[src/rtl/fwd_mux_reg.sv]
// -----------------------------------------------------------------------------
// fwd_mux_reg
//
// N-way operand selector with a registered output stage, used on the CPU's
// forwarding/bypass paths (ALU operands, store data, branch compare). Each
// cycle one of N WIDTH-bit channels is selected and captured in the output
// register along with a valid bit and the effective select. The register
// supports stall (hold) and flush (bubble). Select codes >= N fall back to
// channel 0.
//
// Optional feature macro: FWD_MUX_SEL_CHECK_EN
//   defined   : illegal_cnt counts load edges with in_valid=1 and sel >= N,
//               saturating at 255, cleared only by reset.
//   undefined : checker removed, illegal_cnt is constant 0.
//
// Ports
//   clk          in   1           rising-edge clock
//   reset        in   1           synchronous, active-high reset
//   din          in   N*WIDTH     flattened channels, ch k at [k*WIDTH +: WIDTH]
//   sel          in   SELW        channel select
//   in_valid     in   1           selection carries a real instruction
//   stall        in   1           hold all registered outputs
//   flush        in   1           insert a bubble (overrides stall)
//   dout         out  WIDTH       registered selected data
//   out_valid    out  1           dout holds a valid operand
//   sel_q        out  SELW        registered effective select (after fallback)
//   illegal_cnt  out  8           saturating illegal-select count
//
// Per-edge priority: reset > flush > stall > load.
// -----------------------------------------------------------------------------
module fwd_mux_reg #(
   parameter int WIDTH = 32,
   parameter int N     = 3,
   parameter int SELW  = 2
) (
   input  logic                 clk,
   input  logic                 reset,
   input  logic [N*WIDTH-1:0]   din,
   input  logic [SELW-1:0]      sel,
   input  logic                 in_valid,
   input  logic                 stall,
   input  logic                 flush,
   output logic [WIDTH-1:0]     dout,
   output logic                 out_valid,
   output logic [SELW-1:0]      sel_q,
   output logic [7:0]           illegal_cnt
);

   // Channel count widened by one bit so N = 2^SELW is representable and the
   // range compare stays unsigned.
   localparam logic [SELW:0] N_W = (SELW+1)'(N);

   logic                in_range_s;
   logic [SELW-1:0]     esel_s;
   logic [WIDTH-1:0]    mux_s;
   logic                load_s;

   logic [WIDTH-1:0]    dout_r;
   logic                out_valid_r;
   logic [SELW-1:0]     sel_q_r;

   assign in_range_s = ({1'b0, sel} < N_W);
   assign load_s     = !flush && !stall;

   // Effective select: out-of-range codes fall back to channel 0.
   always_comb begin
      esel_s = {SELW{1'b0}};
      if (in_range_s) begin
         esel_s = sel;
      end else begin
         esel_s = {SELW{1'b0}};
      end
   end

   // Channel multiplexer; esel_s is always < N so exactly one term matches.
   always_comb begin
      mux_s = {WIDTH{1'b0}};
      for (int k = 0; k < N; k++) begin
         mux_s = (esel_s == SELW'(k)) ? din[k*WIDTH +: WIDTH] : mux_s;
      end
   end

   // Output register: reset, then flush (bubble), then stall (hold), then load.
   always_ff @(posedge clk) begin
      if (reset) begin
         dout_r      <= {WIDTH{1'b0}};
         out_valid_r <= 1'b0;
         sel_q_r     <= {SELW{1'b0}};
      end else if (flush) begin
         dout_r      <= {WIDTH{1'b0}};
         out_valid_r <= 1'b0;
         sel_q_r     <= {SELW{1'b0}};
      end else if (stall) begin
         dout_r      <= dout_r;
         out_valid_r <= out_valid_r;
         sel_q_r     <= sel_q_r;
      end else begin
         // Data loads even when in_valid=0; consumers qualify with out_valid.
         dout_r      <= mux_s;
         out_valid_r <= in_valid;
         sel_q_r     <= esel_s;
      end
   end

   assign dout      = dout_r;
   assign out_valid = out_valid_r;
   assign sel_q     = sel_q_r;

`ifdef FWD_MUX_SEL_CHECK_EN
   logic       illegal_load_s;
   logic [7:0] illegal_cnt_r;

   // Only a real instruction on a load edge with an out-of-range code counts.
   assign illegal_load_s = load_s && in_valid && !in_range_s;

   // Saturating illegal-select counter, cleared only by reset.
   always_ff @(posedge clk) begin
      if (reset) begin
         illegal_cnt_r <= 8'd0;
      end else if (illegal_load_s && (illegal_cnt_r != 8'hFF)) begin
         illegal_cnt_r <= illegal_cnt_r + 8'd1;
      end else begin
         illegal_cnt_r <= illegal_cnt_r;
      end
   end

   assign illegal_cnt = illegal_cnt_r;
`else
   logic unused_load_s;

   assign unused_load_s = load_s;
   assign illegal_cnt   = 8'd0;
`endif

endmodule

[config.mk]
export PLATFORM = asap7
export DESIGN_NAME = fwd_mux_reg
export DESIGN_NICKNAME = d
export VERILOG_FILES = /design/src/rtl/fwd_mux_reg.sv
export SDC_FILE = /design/constraint.sdc
export NUM_CORES = 1
export LEC_CHECK = 0
export BUFFER_PORTS_ARGS = -buffer_cell BUFx2_ASAP7_75t_R
export CORE_UTILIZATION = 39
export CORNER = TC
export CTS_CLUSTER_DIAMETER = 40
export DETAILED_ROUTE_END_ITERATION = 10
export PLACE_DENSITY_LB_ADDON = 0.3
export SLEW_MARGIN = 5
export SYNTH_ARGS = -nofsm -noshare
export SYNTH_HDL_FRONTEND = slang
export SYNTH_SLANG_ARGS = --single-unit
export TNS_END_PERCENT = 20
[constraint.sdc]
# times in ps, capacitances in fF
create_clock -name clk -period 170 [get_ports clk]
set_clock_uncertainty 5 [all_clocks]
set_input_delay 8.5 -clock clk [delete_from_list [all_inputs] [get_ports clk]]
set_output_delay 8.5 -clock clk [all_outputs]
set_load 0.5 [all_outputs]
==> results.md, run 1 <==
* Outcome: finished, final reports clean
* CORE AREA at 76.0 sq um
* Distinct cells, synth at 19
* WL/cell at 1.61 um
* Worst r2r dst: dout[15]
* Worst-skew pair later-pin latency at 50 ps
* Final WL at 867 um
* Clk slew on worst S/H paths at 31 ps
* Final #Nets at 580
* Rel. slew slack at 86.6%
* CTS tree: built
* Most common cell after layout, fill and taps aside: BUFx2
* Num ports at 146
* Routed length on M3 at 401 um
* Number of remaining DRC errors at 0
* Vias per cell at 5.92
* Post-Synthesis Cells at 246
* Measured slew at the worst slew-check pin at 43.0 ps
* Pin count of the biggest net entering global routing at 36
* Sequential-to-total area share from yosys stat at 33.5%
* Hold Path Cell Cnt at 4
* Clock Root Buffer: BUFx2
* Routed via count at 3196
* DRT Pass-1 Iters at 4
* Pins Over Slew Limit at 0
* Critical path class: reg -> out
* Die Wd at 10.8 um
* Antenna Cells at 0
* Endpoint class of the critical path: primary output
* Average size of a mapped cell at 0.124 sq um
* Leakage Power at 46.0 nW
* Post-CTS sizing at 0
* Vias in the first global route at 3263
* Most frequent cells in the layout: BUFx2 (239), INVx1 (37), NAND2x1 (37)
* Power Density at 11600 nW/um^2
* Worst Path Required at 157 ps
* Max clock buf depth at 2
* Max frequency at 6370 MHz
* Max VDD drop at 3550 uV
* Final Hold Viols at 0
* CP startpoint kind: flip-flop
* Final period util at 92.4%
* Placed Cells at 438
* Max Cap Violations at 0
* Maximum fanout along the worst path at 2
* Yosys warning count at 1
* Critical R2R Launch: dout[15]
* CP Data Arrival Time at 144 ps
* Final GP Congestion at 0.548
* Overflow after GRT at 0
* CTS buffer count at 5
* Full die area at 117 sq um
* H-tree Lvls at 2
* HP Start: flush
* Hold Path Class: in -> reg
* Cell area after synthesis at 30.5 sq um
* Count of final setup violators at 0
* First-pass GRT wire length at 1400 um
* Final min period at 157 ps
* Rows at 32
* Gr usage total at 8.96%
* Cell Area, Placed at 41.7 sq um
* Yosys reg bits at 35
* R2r setup slk at 15 ps
* M4 WL at 102 um
* Post-CTS setup buffer count at 0
* Post-route cell area at 49.1 sq um
* Initial Utilization at 40.1%
* RSZ-0062 raised after global routing: false
* Final cell count without fillers at 540
* Endpoint, Worst Hold: dout[20]
* Filler cells at 416
* M2 wire length at 297 um
* Initial detailed-routing violation count at 61
* Layout area overhead at 61.2%
* PortBufs at 137
* Routed Antenna Nets at 0
* Cts hold-fix bufs at 95
* R2R cell count at 4
* CTS sink cnt at 35
* Die Y at 10.8 um
* Share of layout cells above drive strength 1 at 73.5%
* DP HPWL at 621 um
critical path, cell delays in order (launching register included):
cell      delay, ps
DFFHQNx1         62
INVx1            12
BUFx2            18
sequential cells by signal, summed over array words and instances, names as in the netlist:
signal and flops:
dout 32, out_valid 1, sel_q 2
metrics by stage:
step | setup TNS [ps] | util, % | hold slack (ps) | setup WS, ps | power [W]
2_1_floorplan | 0 | - | 22.6 | 23.6 | 0.000369
6_report | 0 | 64.6 | 8.43 | 13.0 | 0.000568
5_1_grt | 0 | 64.6 | 5.61 | 4.95 | 0.000586
3_3_place_gp | -18.1 | 54.8 | 39.0 | -1.94 | 0.000425
3_5_place_dp | -77.8 | 54.8 | 39.5 | -3.89 | 0.000427
4_1_cts | 0 | 64.5 | 0.286 | 11.6 | 0.000568
metal layers:
layer | part of all wire [%] | GRT usage [%]
M4 | 12 | 3.91
M2 | 34 | 17.6
M5 | 7.6 | 4.38
M7 | 0 | 0
M6 | 0 | 0
M3 | 46 | 18.0
power breakdown:
| part | leakage (nW) | total [W] | internal [W] | switching [W] |
|---|---|---|---|---|
| clock network | 0.409 | 0.000111 | 0.0000360 | 0.0000748 |
| registers | 7.81 | 0.000264 | 0.000256 | 0.00000803 |
| logic | 37.8 | 0.000193 | 0.000123 | 0.0000696 |
| total | 46.0 | 0.000568 | 0.000415 | 0.000152 |
synthesized netlist by cell type (all sizes together):
cell | number | share of area [%]
AND2 | 4 | 1.1
AND4 | 1 | 0.34
AO21 | 2 | 0.57
BUF | 28 | 8.1
DFFHQN | 35 | 34
INV | 37 | 5.3
NAND2 | 37 | 11
NOR2 | 1 | 0.29
OA21 | 31 | 10
OA211 | 32 | 12
OA22 | 31 | 15
OAI21 | 2 | 0.77
OR2 | 1 | 0.57
OR3 | 2 | 0.57
TIELO | 1 | 0.14
XOR2 | 1 | 0.57
cell type report:
class	instances	area (sq um)	area share, %
tap	64	1.87	3.80
inverter	37	1.62	3.30
sequential	35	10.2	20.8
tie	8	0.350	0.713
multi-input combinational	145	16.1	32.8
clock buffer	6	0.437	0.891
timing repair buffer	245	18.5	37.7
worst max path at each step:
stage | startpoint | to | slack [ps]
2_1_floorplan | stall | dout[19] | 24
3_3_place_gp | sel[0] | dout[29] | -2
3_5_place_dp | sel[1] | dout[4] | -4
4_1_cts | dout[0] | dout[0] | 12
5_1_grt | dout[0] | dout[0] | 5
6_report | dout[25] | dout[25] | 13
cells by family after synthesis:
family	share of synthesized area, %
AOI/OAI and AO/OA	38.8
buffers and inverters	13.4
and+or+nand+nor	13.5
DFF	33.5
xor gates and xnor gates	0.574
other	0.144
(Power assumes the default switching activity.)
==> run 2, diff against run 1 <==
==> constraint.sdc (replaced) <==
# times in ps, capacitances in fF
create_clock -name clk -period 200 [get_ports clk]
set_clock_uncertainty 5 [all_clocks]
set_input_delay 10 -clock clk [delete_from_list [all_inputs] [get_ports clk]]
set_output_delay 10 -clock clk [all_outputs]
set_load 0.5 [all_outputs]
==> run 2 against run 1 <==
  * Combinational power decreased by 17%
  * Sequential power decreased by 15%
  * Wire length decreased by 1.8%
  * Clock power decreased by 14%
  * First-iteration DRC count increased by 31%
  * Critical path depth increased by 6
  * Via count decreased by 2.0%
  * Critical endpoint is now dout[4]
  * Highest routed layer unchanged
==> results.md, run 2 (synthesis results as in run 1) <==
* CTS sink cnt at 35 (unchanged)
* WL/cell at 1.59 um (was 1.61 um)
* Critical R2R Launch: dout[25] (was dout[15])
* Final #Nets at 576 (was 580)
* Vias per cell at 5.84 (was 5.92)
* Hold Path Cell Cnt at 3 (was 4)
* Routed Antenna Nets at 0 (unchanged)
* Power Internal at 0.000351 W (was 0.000415 W)
* Max VDD drop at 2490 uV (was 3550 uV)
* DP HPWL at 605 um (was 621 um)
* Die Wd at 10.8 um (unchanged)
* H-tree Lvls at 2 (unchanged)
* Placed Cells at 435 (was 438)
* Max frequency at 6200 MHz
* Final Hold Viols at 0 (unchanged)
* Clk slew on worst S/H paths at 32 ps (was 31 ps)
* Final cell count without fillers at 536 (was 540)
* M2 wire length at 308 um (was 297 um)
* M4 WL at 97 um (was 102 um)
* Critical path class: in -> reg (was reg -> out)
* Final GP Congestion at 0.533 (was 0.548)
* Full die area at 117 sq um (unchanged)
* Leakage Power at 45.3 nW (was 46.0 nW)
* Cts hold-fix bufs at 95 (unchanged)
* DRT Pass-1 Iters at 2 (was 4)
* CTS buffer count at 5 (unchanged)
* Vias in the first global route at 3166 (was 3263)
* Measured slew at the worst slew-check pin at 68.1 ps (was 43.0 ps)
* Worst Path Required at 233 ps (was 157 ps)
* Setup tns final at 0 ps (unchanged)
* Overflow after GRT at 0 (unchanged)
* Routed via count at 3132 (was 3196)
* Layout area overhead at 59.7% (was 61.2%)
* Num ports at 146 (unchanged)
* Post-CTS sizing at 0 (unchanged)
* Multi-input logic area at 16.1 sq um (unchanged)
* RSZ-0062 raised after global routing: false (unchanged)
* Reg power frac at 46.6% (was 46.5%)
* Util after Layout at 64.0% (was 64.6%)
* Count of final setup violators at 0 (unchanged)
* Clock Power Share at 19.9% (was 19.5%)
* Endpoint, Worst Hold: dout[20] (unchanged)
* CORE AREA at 76.0 sq um (unchanged)
* Hold Path Class: in -> reg (unchanged)
* Final WL at 851 um (was 867 um)
* Max clock buf depth at 2 (unchanged)
* Max Cap Violations at 0 (unchanged)
* Endpoint class of the critical path: flip-flop (was primary output)
* Rows at 32 (unchanged)
* Die Y at 10.8 um (unchanged)
* Share of layout cells above drive strength 1 at 73.3% (was 73.5%)
* Reg area at 10.2 sq um (unchanged)
* R2R cell count at 4 (unchanged)
* Logic pwr share at 33.5% (was 33.9%)
* CP startpoint kind: primary input (was flip-flop)
* Most frequent cells in the layout: BUFx2 (238), INVx1 (37), NAND2x1 (37) (was BUFx2 (239), INVx1 (37), NAND2x1 (37))
* Rel. slew slack at 78.7% (was 86.6%)
* Routed length on M3 at 380 um (was 401 um)
* Most common cell after layout, fill and taps aside: BUFx2 (unchanged)
* Initial Utilization at 40.1% (unchanged)
* Net switching power at 0.000130 W (was 0.000152 W)
* PortBufs at 137 (unchanged)
* Final period util at 80.6%
* Filler cells at 410 (was 416)
* R2r setup slk at 43 ps (was 15 ps)
* Outcome: finished, final reports clean (unchanged)
* Clock Root Buffer: BUFx2 (unchanged)
* Hold slack final at 1.62 ps (was 8.43 ps)
* Pins Over Slew Limit at 0 (unchanged)
* Antenna Cells at 0 (unchanged)
* Worst r2r dst: dout[25] (was dout[15])
* Gr usage total at 8.87% (was 8.96%)
* Pin count of the biggest net entering global routing at 36 (unchanged)
* Number of remaining DRC errors at 0 (unchanged)
* Worst-skew pair later-pin latency at 50 ps (about the same)
* Sw Share at 27.1% (was 26.8%)
* Initial detailed-routing violation count at 80 (was 61)
* Post-CTS setup buffer count at 0 (unchanged)
* CP Data Arrival Time at 195 ps (was 144 ps)
* Total Power at 0.000481 W (was 0.000568 W)
* Power Density at 9890 nW/um^2 (was 11600 nW/um^2)
* Final min period at 161 ps
* First-pass GRT wire length at 1380 um (was 1400 um)
* HP Start: sel[0] (was flush)
* Largest register FFs at 32 (unchanged)
* Maximum fanout along the worst path at 20 (was 2)
* CTS tree: built (unchanged)
run 2: worst max-delay path, cell delays in order:
cell and delay, ps:
BUFx2 22, INVx1 18, NAND2x1 17, BUFx3 36, OA22x2 31, BUFx2 18, OA21x2 19, BUFx2 17
run 2: cell type report:
class,instances,area share (%)
tie,8,0.719
sequential,35,21.0
timing repair buffer,241,37.1
clock buffer,6,0.899
tap,64,3.84
multi-input combinational,145,33.1
inverter,37,3.33
run 2: how the worst max path moves through the flow:
| stage | to | slack, ps | cells after the start | startpoint |
|---|---|---|---|---|
| 4_1_cts | dout[25] | 38 | 2 | dout[25] |
| 3_5_place_dp | dout[25] | 14 | 6 | sel[1] |
| 5_1_grt | dout[9] | 32 | 2 | dout[9] |
| 6_report | dout[4] | 39 | 8 | sel[1] |
| 3_3_place_gp | dout[25] | 17 | 6 | sel[1] |
| 2_1_floorplan | dout[19] | 52 | 5 | stall |
run 2: metal layers:
| metal | global-route usage (%) | vias to the layer above | part of all wire [%] |
|---|---|---|---|
| M2 | 18.3 | 1541 | 36 |
| M4 | 4.35 | 84 | 11 |
| M5 | 4.38 | 0 | 7.6 |
| M1 | - | 1278 | - |
| M7 | 0 | - | 0 |
| M3 | 16.6 | 229 | 45 |
| M6 | 0 | 0 | 0 |
run 2: power by group through the flow:
| stage | logic, W | registers [W] | clock network (W) |
|---|---|---|---|
| after global routing | 0.000169 | 0.000225 | 0.000101 |
| after detailed placement | 0.000127 | 0.000233 | 0 |
| after global placement | 0.000126 | 0.000233 | 0 |
| after floorplan | 0.0000810 | 0.000233 | 0 |
| after CTS | 0.000160 | 0.000225 | 0.0000970 |
| final | 0.000161 | 0.000225 | 0.0000958 |
run 2: stage by stage:
step,cell area [sq um],setup slack (ps)
6_report,48.7,38.8
5_1_grt,48.7,32.2
4_1_cts,48.7,38.0
3_5_place_dp,41.3,14.5
3_3_place_gp,41.3,17.0
2_1_floorplan,30.8,52.1
==> run 3, diff against run 2 <==
==> constraint.sdc (replaced) <==
# times in ps, capacitances in fF
create_clock -name clk -period 145 [get_ports clk]
set_clock_uncertainty 5 [all_clocks]
set_input_delay 7.25 -clock clk [delete_from_list [all_inputs] [get_ports clk]]
set_output_delay 7.25 -clock clk [all_outputs]
set_load 0.5 [all_outputs]
==> run 3 against run 2 <==
  * The flow now finishes with violations (negative setup slack)
  * Design area increased by 3.1%
  * Cell count increased by 1.9%
  * Sequential cell count unchanged
  * Non-clock buffer count increased by 10
  * Via count increased by 2.0%
  * Power increased by 40%
  * Sequential share of layout area decreased by 0.63 points
  * Critical path depth decreased by 6
  * Worst setup slack got worse by 49 ps
  * Largest cell class unchanged
==> results.md, run 3 (synthesis results as in run 1) <==
* Outcome: complete, but fails checks (was finished, final reports clean)
* Failing checks: negative setup slack
* Initial detailed-routing violation count at 61 (was 80)
* Overflow after GRT at 0 (unchanged)
* Max VDD drop at 3620 uV (was 2490 uV)
* Gr usage total at 9.33% (was 8.87%)
* Final worst slack at -10.1 ps (was 38.8 ps)
* Multi-input logic area at 16.1 sq um (unchanged)
* PortBufs at 137 (unchanged)
* CP Cell Sequence: INVx1 -> BUFx3 (was BUFx2 -> INVx1 -> NAND2x1 -> BUFx3 -> OA22x2 -> BUFx2 -> OA21x2 -> BUFx2)
* Clk slew on worst S/H paths at 32 ps (about the same)
* Most common cell after layout, fill and taps aside: BUFx2 (unchanged)
* Reg area at 10.2 sq um (unchanged)
* Routed length on M3 at 397 um (was 380 um)
* Routed via count at 3194 (was 3132)
* Final period util at 107%
* Endpoint class of the critical path: primary output (was flip-flop)
* Vias in the first global route at 3398 (was 3166)
* Final #Nets at 586 (was 576)
* Antenna Cells at 0 (unchanged)
* Share of layout cells above drive strength 1 at 74.1% (was 73.3%)
* Routed Antenna Nets at 0 (unchanged)
* Maximum fanout along the worst path at 2 (was 20)
* Num ports at 146 (unchanged)
* Full die area at 117 sq um (unchanged)
* Initial Utilization at 40.1% (unchanged)
* Worst-skew pair later-pin latency at 50 ps (about the same)
* Measured slew at the worst slew-check pin at 59.8 ps (was 68.1 ps)
* First-pass GRT wire length at 1470 um (was 1380 um)
* Most frequent cells in the layout: BUFx2 (204), BUFx3 (47), NAND2x1 (37) (was BUFx2 (238), INVx1 (37), NAND2x1 (37))
* Vias per cell at 5.85 (was 5.84)
* Max clock buf depth at 2 (unchanged)
* Rel. slew slack at 81.3% (was 78.7%)
* CTS tree: built (unchanged)
* Number of remaining DRC errors at 0 (unchanged)
* CP Data Arrival Time at 143 ps (was 195 ps)
* DRT Pass-1 Iters at 2 (unchanged)
* M4 WL at 89 um (was 97 um)
* CTS buffer count at 5 (unchanged)
* Critical path class: reg -> out (was in -> reg)
* Pins Over Slew Limit at 0 (unchanged)
* CP startpoint kind: flip-flop (was primary input)
* RSZ-0062 raised after global routing: true (was false)
* Filler cells at 382 (was 410)
* Max Cap Violations at 0 (unchanged)
* Clock Root Buffer: BUFx2 (unchanged)
* Worst Path Required at 133 ps (was 233 ps)
* Cell family contributing the most delay on the critical path: flip-flops (was buffers and inverters)
* Die Y at 10.8 um (unchanged)
* CP max-delay cell: DFFHQNx1 (was BUFx3)
* Die Wd at 10.8 um (unchanged)
* Final GP Congestion at 0.545 (was 0.533)
* Post-route cell area at 50.2 sq um (was 48.7 sq um)
* Placed Cells at 435 (unchanged)
* Max incr delay on CP at 61 ps (was 36 ps)
* DP HPWL at 596 um (was 605 um)
* Final Hold Viols at 0 (unchanged)
* Cell Area, Placed at 41.4 sq um (was 41.3 sq um)
* Max frequency at 6450 MHz
* Count of final setup violators at 43 (was 0)
* Largest register FFs at 32 (unchanged)
* Util after Layout at 66.0% (was 64.0%)
* Pin count of the biggest net entering global routing at 37 (was 36)
* Total Power at 0.000675 W (was 0.000481 W)
* H-tree Lvls at 2 (unchanged)
* Final min period at 155 ps
* Hold Path Class: in -> reg (unchanged)
* Final WL at 876 um (was 851 um)
* Pre-CTS WS at -29.4 ps (was 14.5 ps)
* Final cell count without fillers at 546 (was 536)
* Power Density at 13500 nW/um^2 (was 9890 nW/um^2)
* Layout area overhead at 64.7% (was 59.7%)
* Rows at 32 (unchanged)
* CTS sink cnt at 35 (unchanged)
* Leakage Power at 47.9 nW (was 45.3 nW)
* M2 wire length at 319 um (was 308 um)
* CORE AREA at 76.0 sq um (unchanged)
* Count of buffer and inverter cells on the critical path at 2 (was 5)
* WL/cell at 1.60 um (was 1.59 um)
[run 3: stage by stage]
| stage | hold slack (ps) | setup TNS, ps |
|---|---|---|
| 2_1_floorplan | 21.4 | -2.42 |
| 6_report | 6.63 | -322 |
| 5_1_grt | 4.94 | -613 |
| 4_1_cts | 3.39 | -357 |
| 3_5_place_dp | 37.9 | -889 |
| 3_3_place_gp | 37.8 | -787 |
[run 3: worst register-to-register path, delay by kind of cell (launching register included)]
kind | cells | stage delay, ps
compound gates | 2 | 49
flops | 1 | 60
buf+inv | 1 | 24
simple gates | 1 | 11
[run 3: what timing repair did]
| action | 4_1_cts | 5_1_grt |
|---|---|---|
| setup buffers | 4 | 5 |
| pin swaps | 0 | 0 |
| hold buffers | 96 | 0 |
| endpoints found under the setup margin | 35 | 39 |
| resized for setup | 36 | 0 |
| endpoints found under the hold margin | 33 | 0 |
[run 3: cell type report]
type | instances | area share (%)
multi-input cells | 145 | 32.2
inverters | 37 | 3.26
clock buffers | 6 | 0.872
repair buffers | 251 | 39.0
tie cells | 8 | 0.698
well taps | 64 | 3.72
flip-flops and latches | 35 | 20.3
[run 3: final timing paths]
| path | from | end | slack (ps) | depth (start not counted) |
|---|---|---|---|---|
| worst max-delay path | dout[12] | dout[12] | -10 | 2 |
| worst min-delay path | flush | dout[20] | 7 | 4 |
| worst max register to register | dout[15] | dout[15] | -10 | 4 |
| worst min register to register | dout[20] | dout[20] | 75 | 3 |
[run 3: routing by layer]
metal / share of wire [%] / global-route usage, %
M2: 36 / 19.0
M3: 45 / 17.9
M4: 10 / 4.35
M5: 7.8 / 4.55
M6: 0 / 0
M7: 0 / 0
[run 3: power by group]
| part | total (W) | leakage, nW | switching (W) | internal [W] |
|---|---|---|---|---|
| clock network | 0.000129 | 0.409 | 0.0000871 | 0.0000423 |
| registers | 0.000309 | 7.81 | 0.00000887 | 0.000300 |
| logic | 0.000237 | 39.7 | 0.0000839 | 0.000153 |
| total | 0.000675 | 47.9 | 0.000180 | 0.000495 |
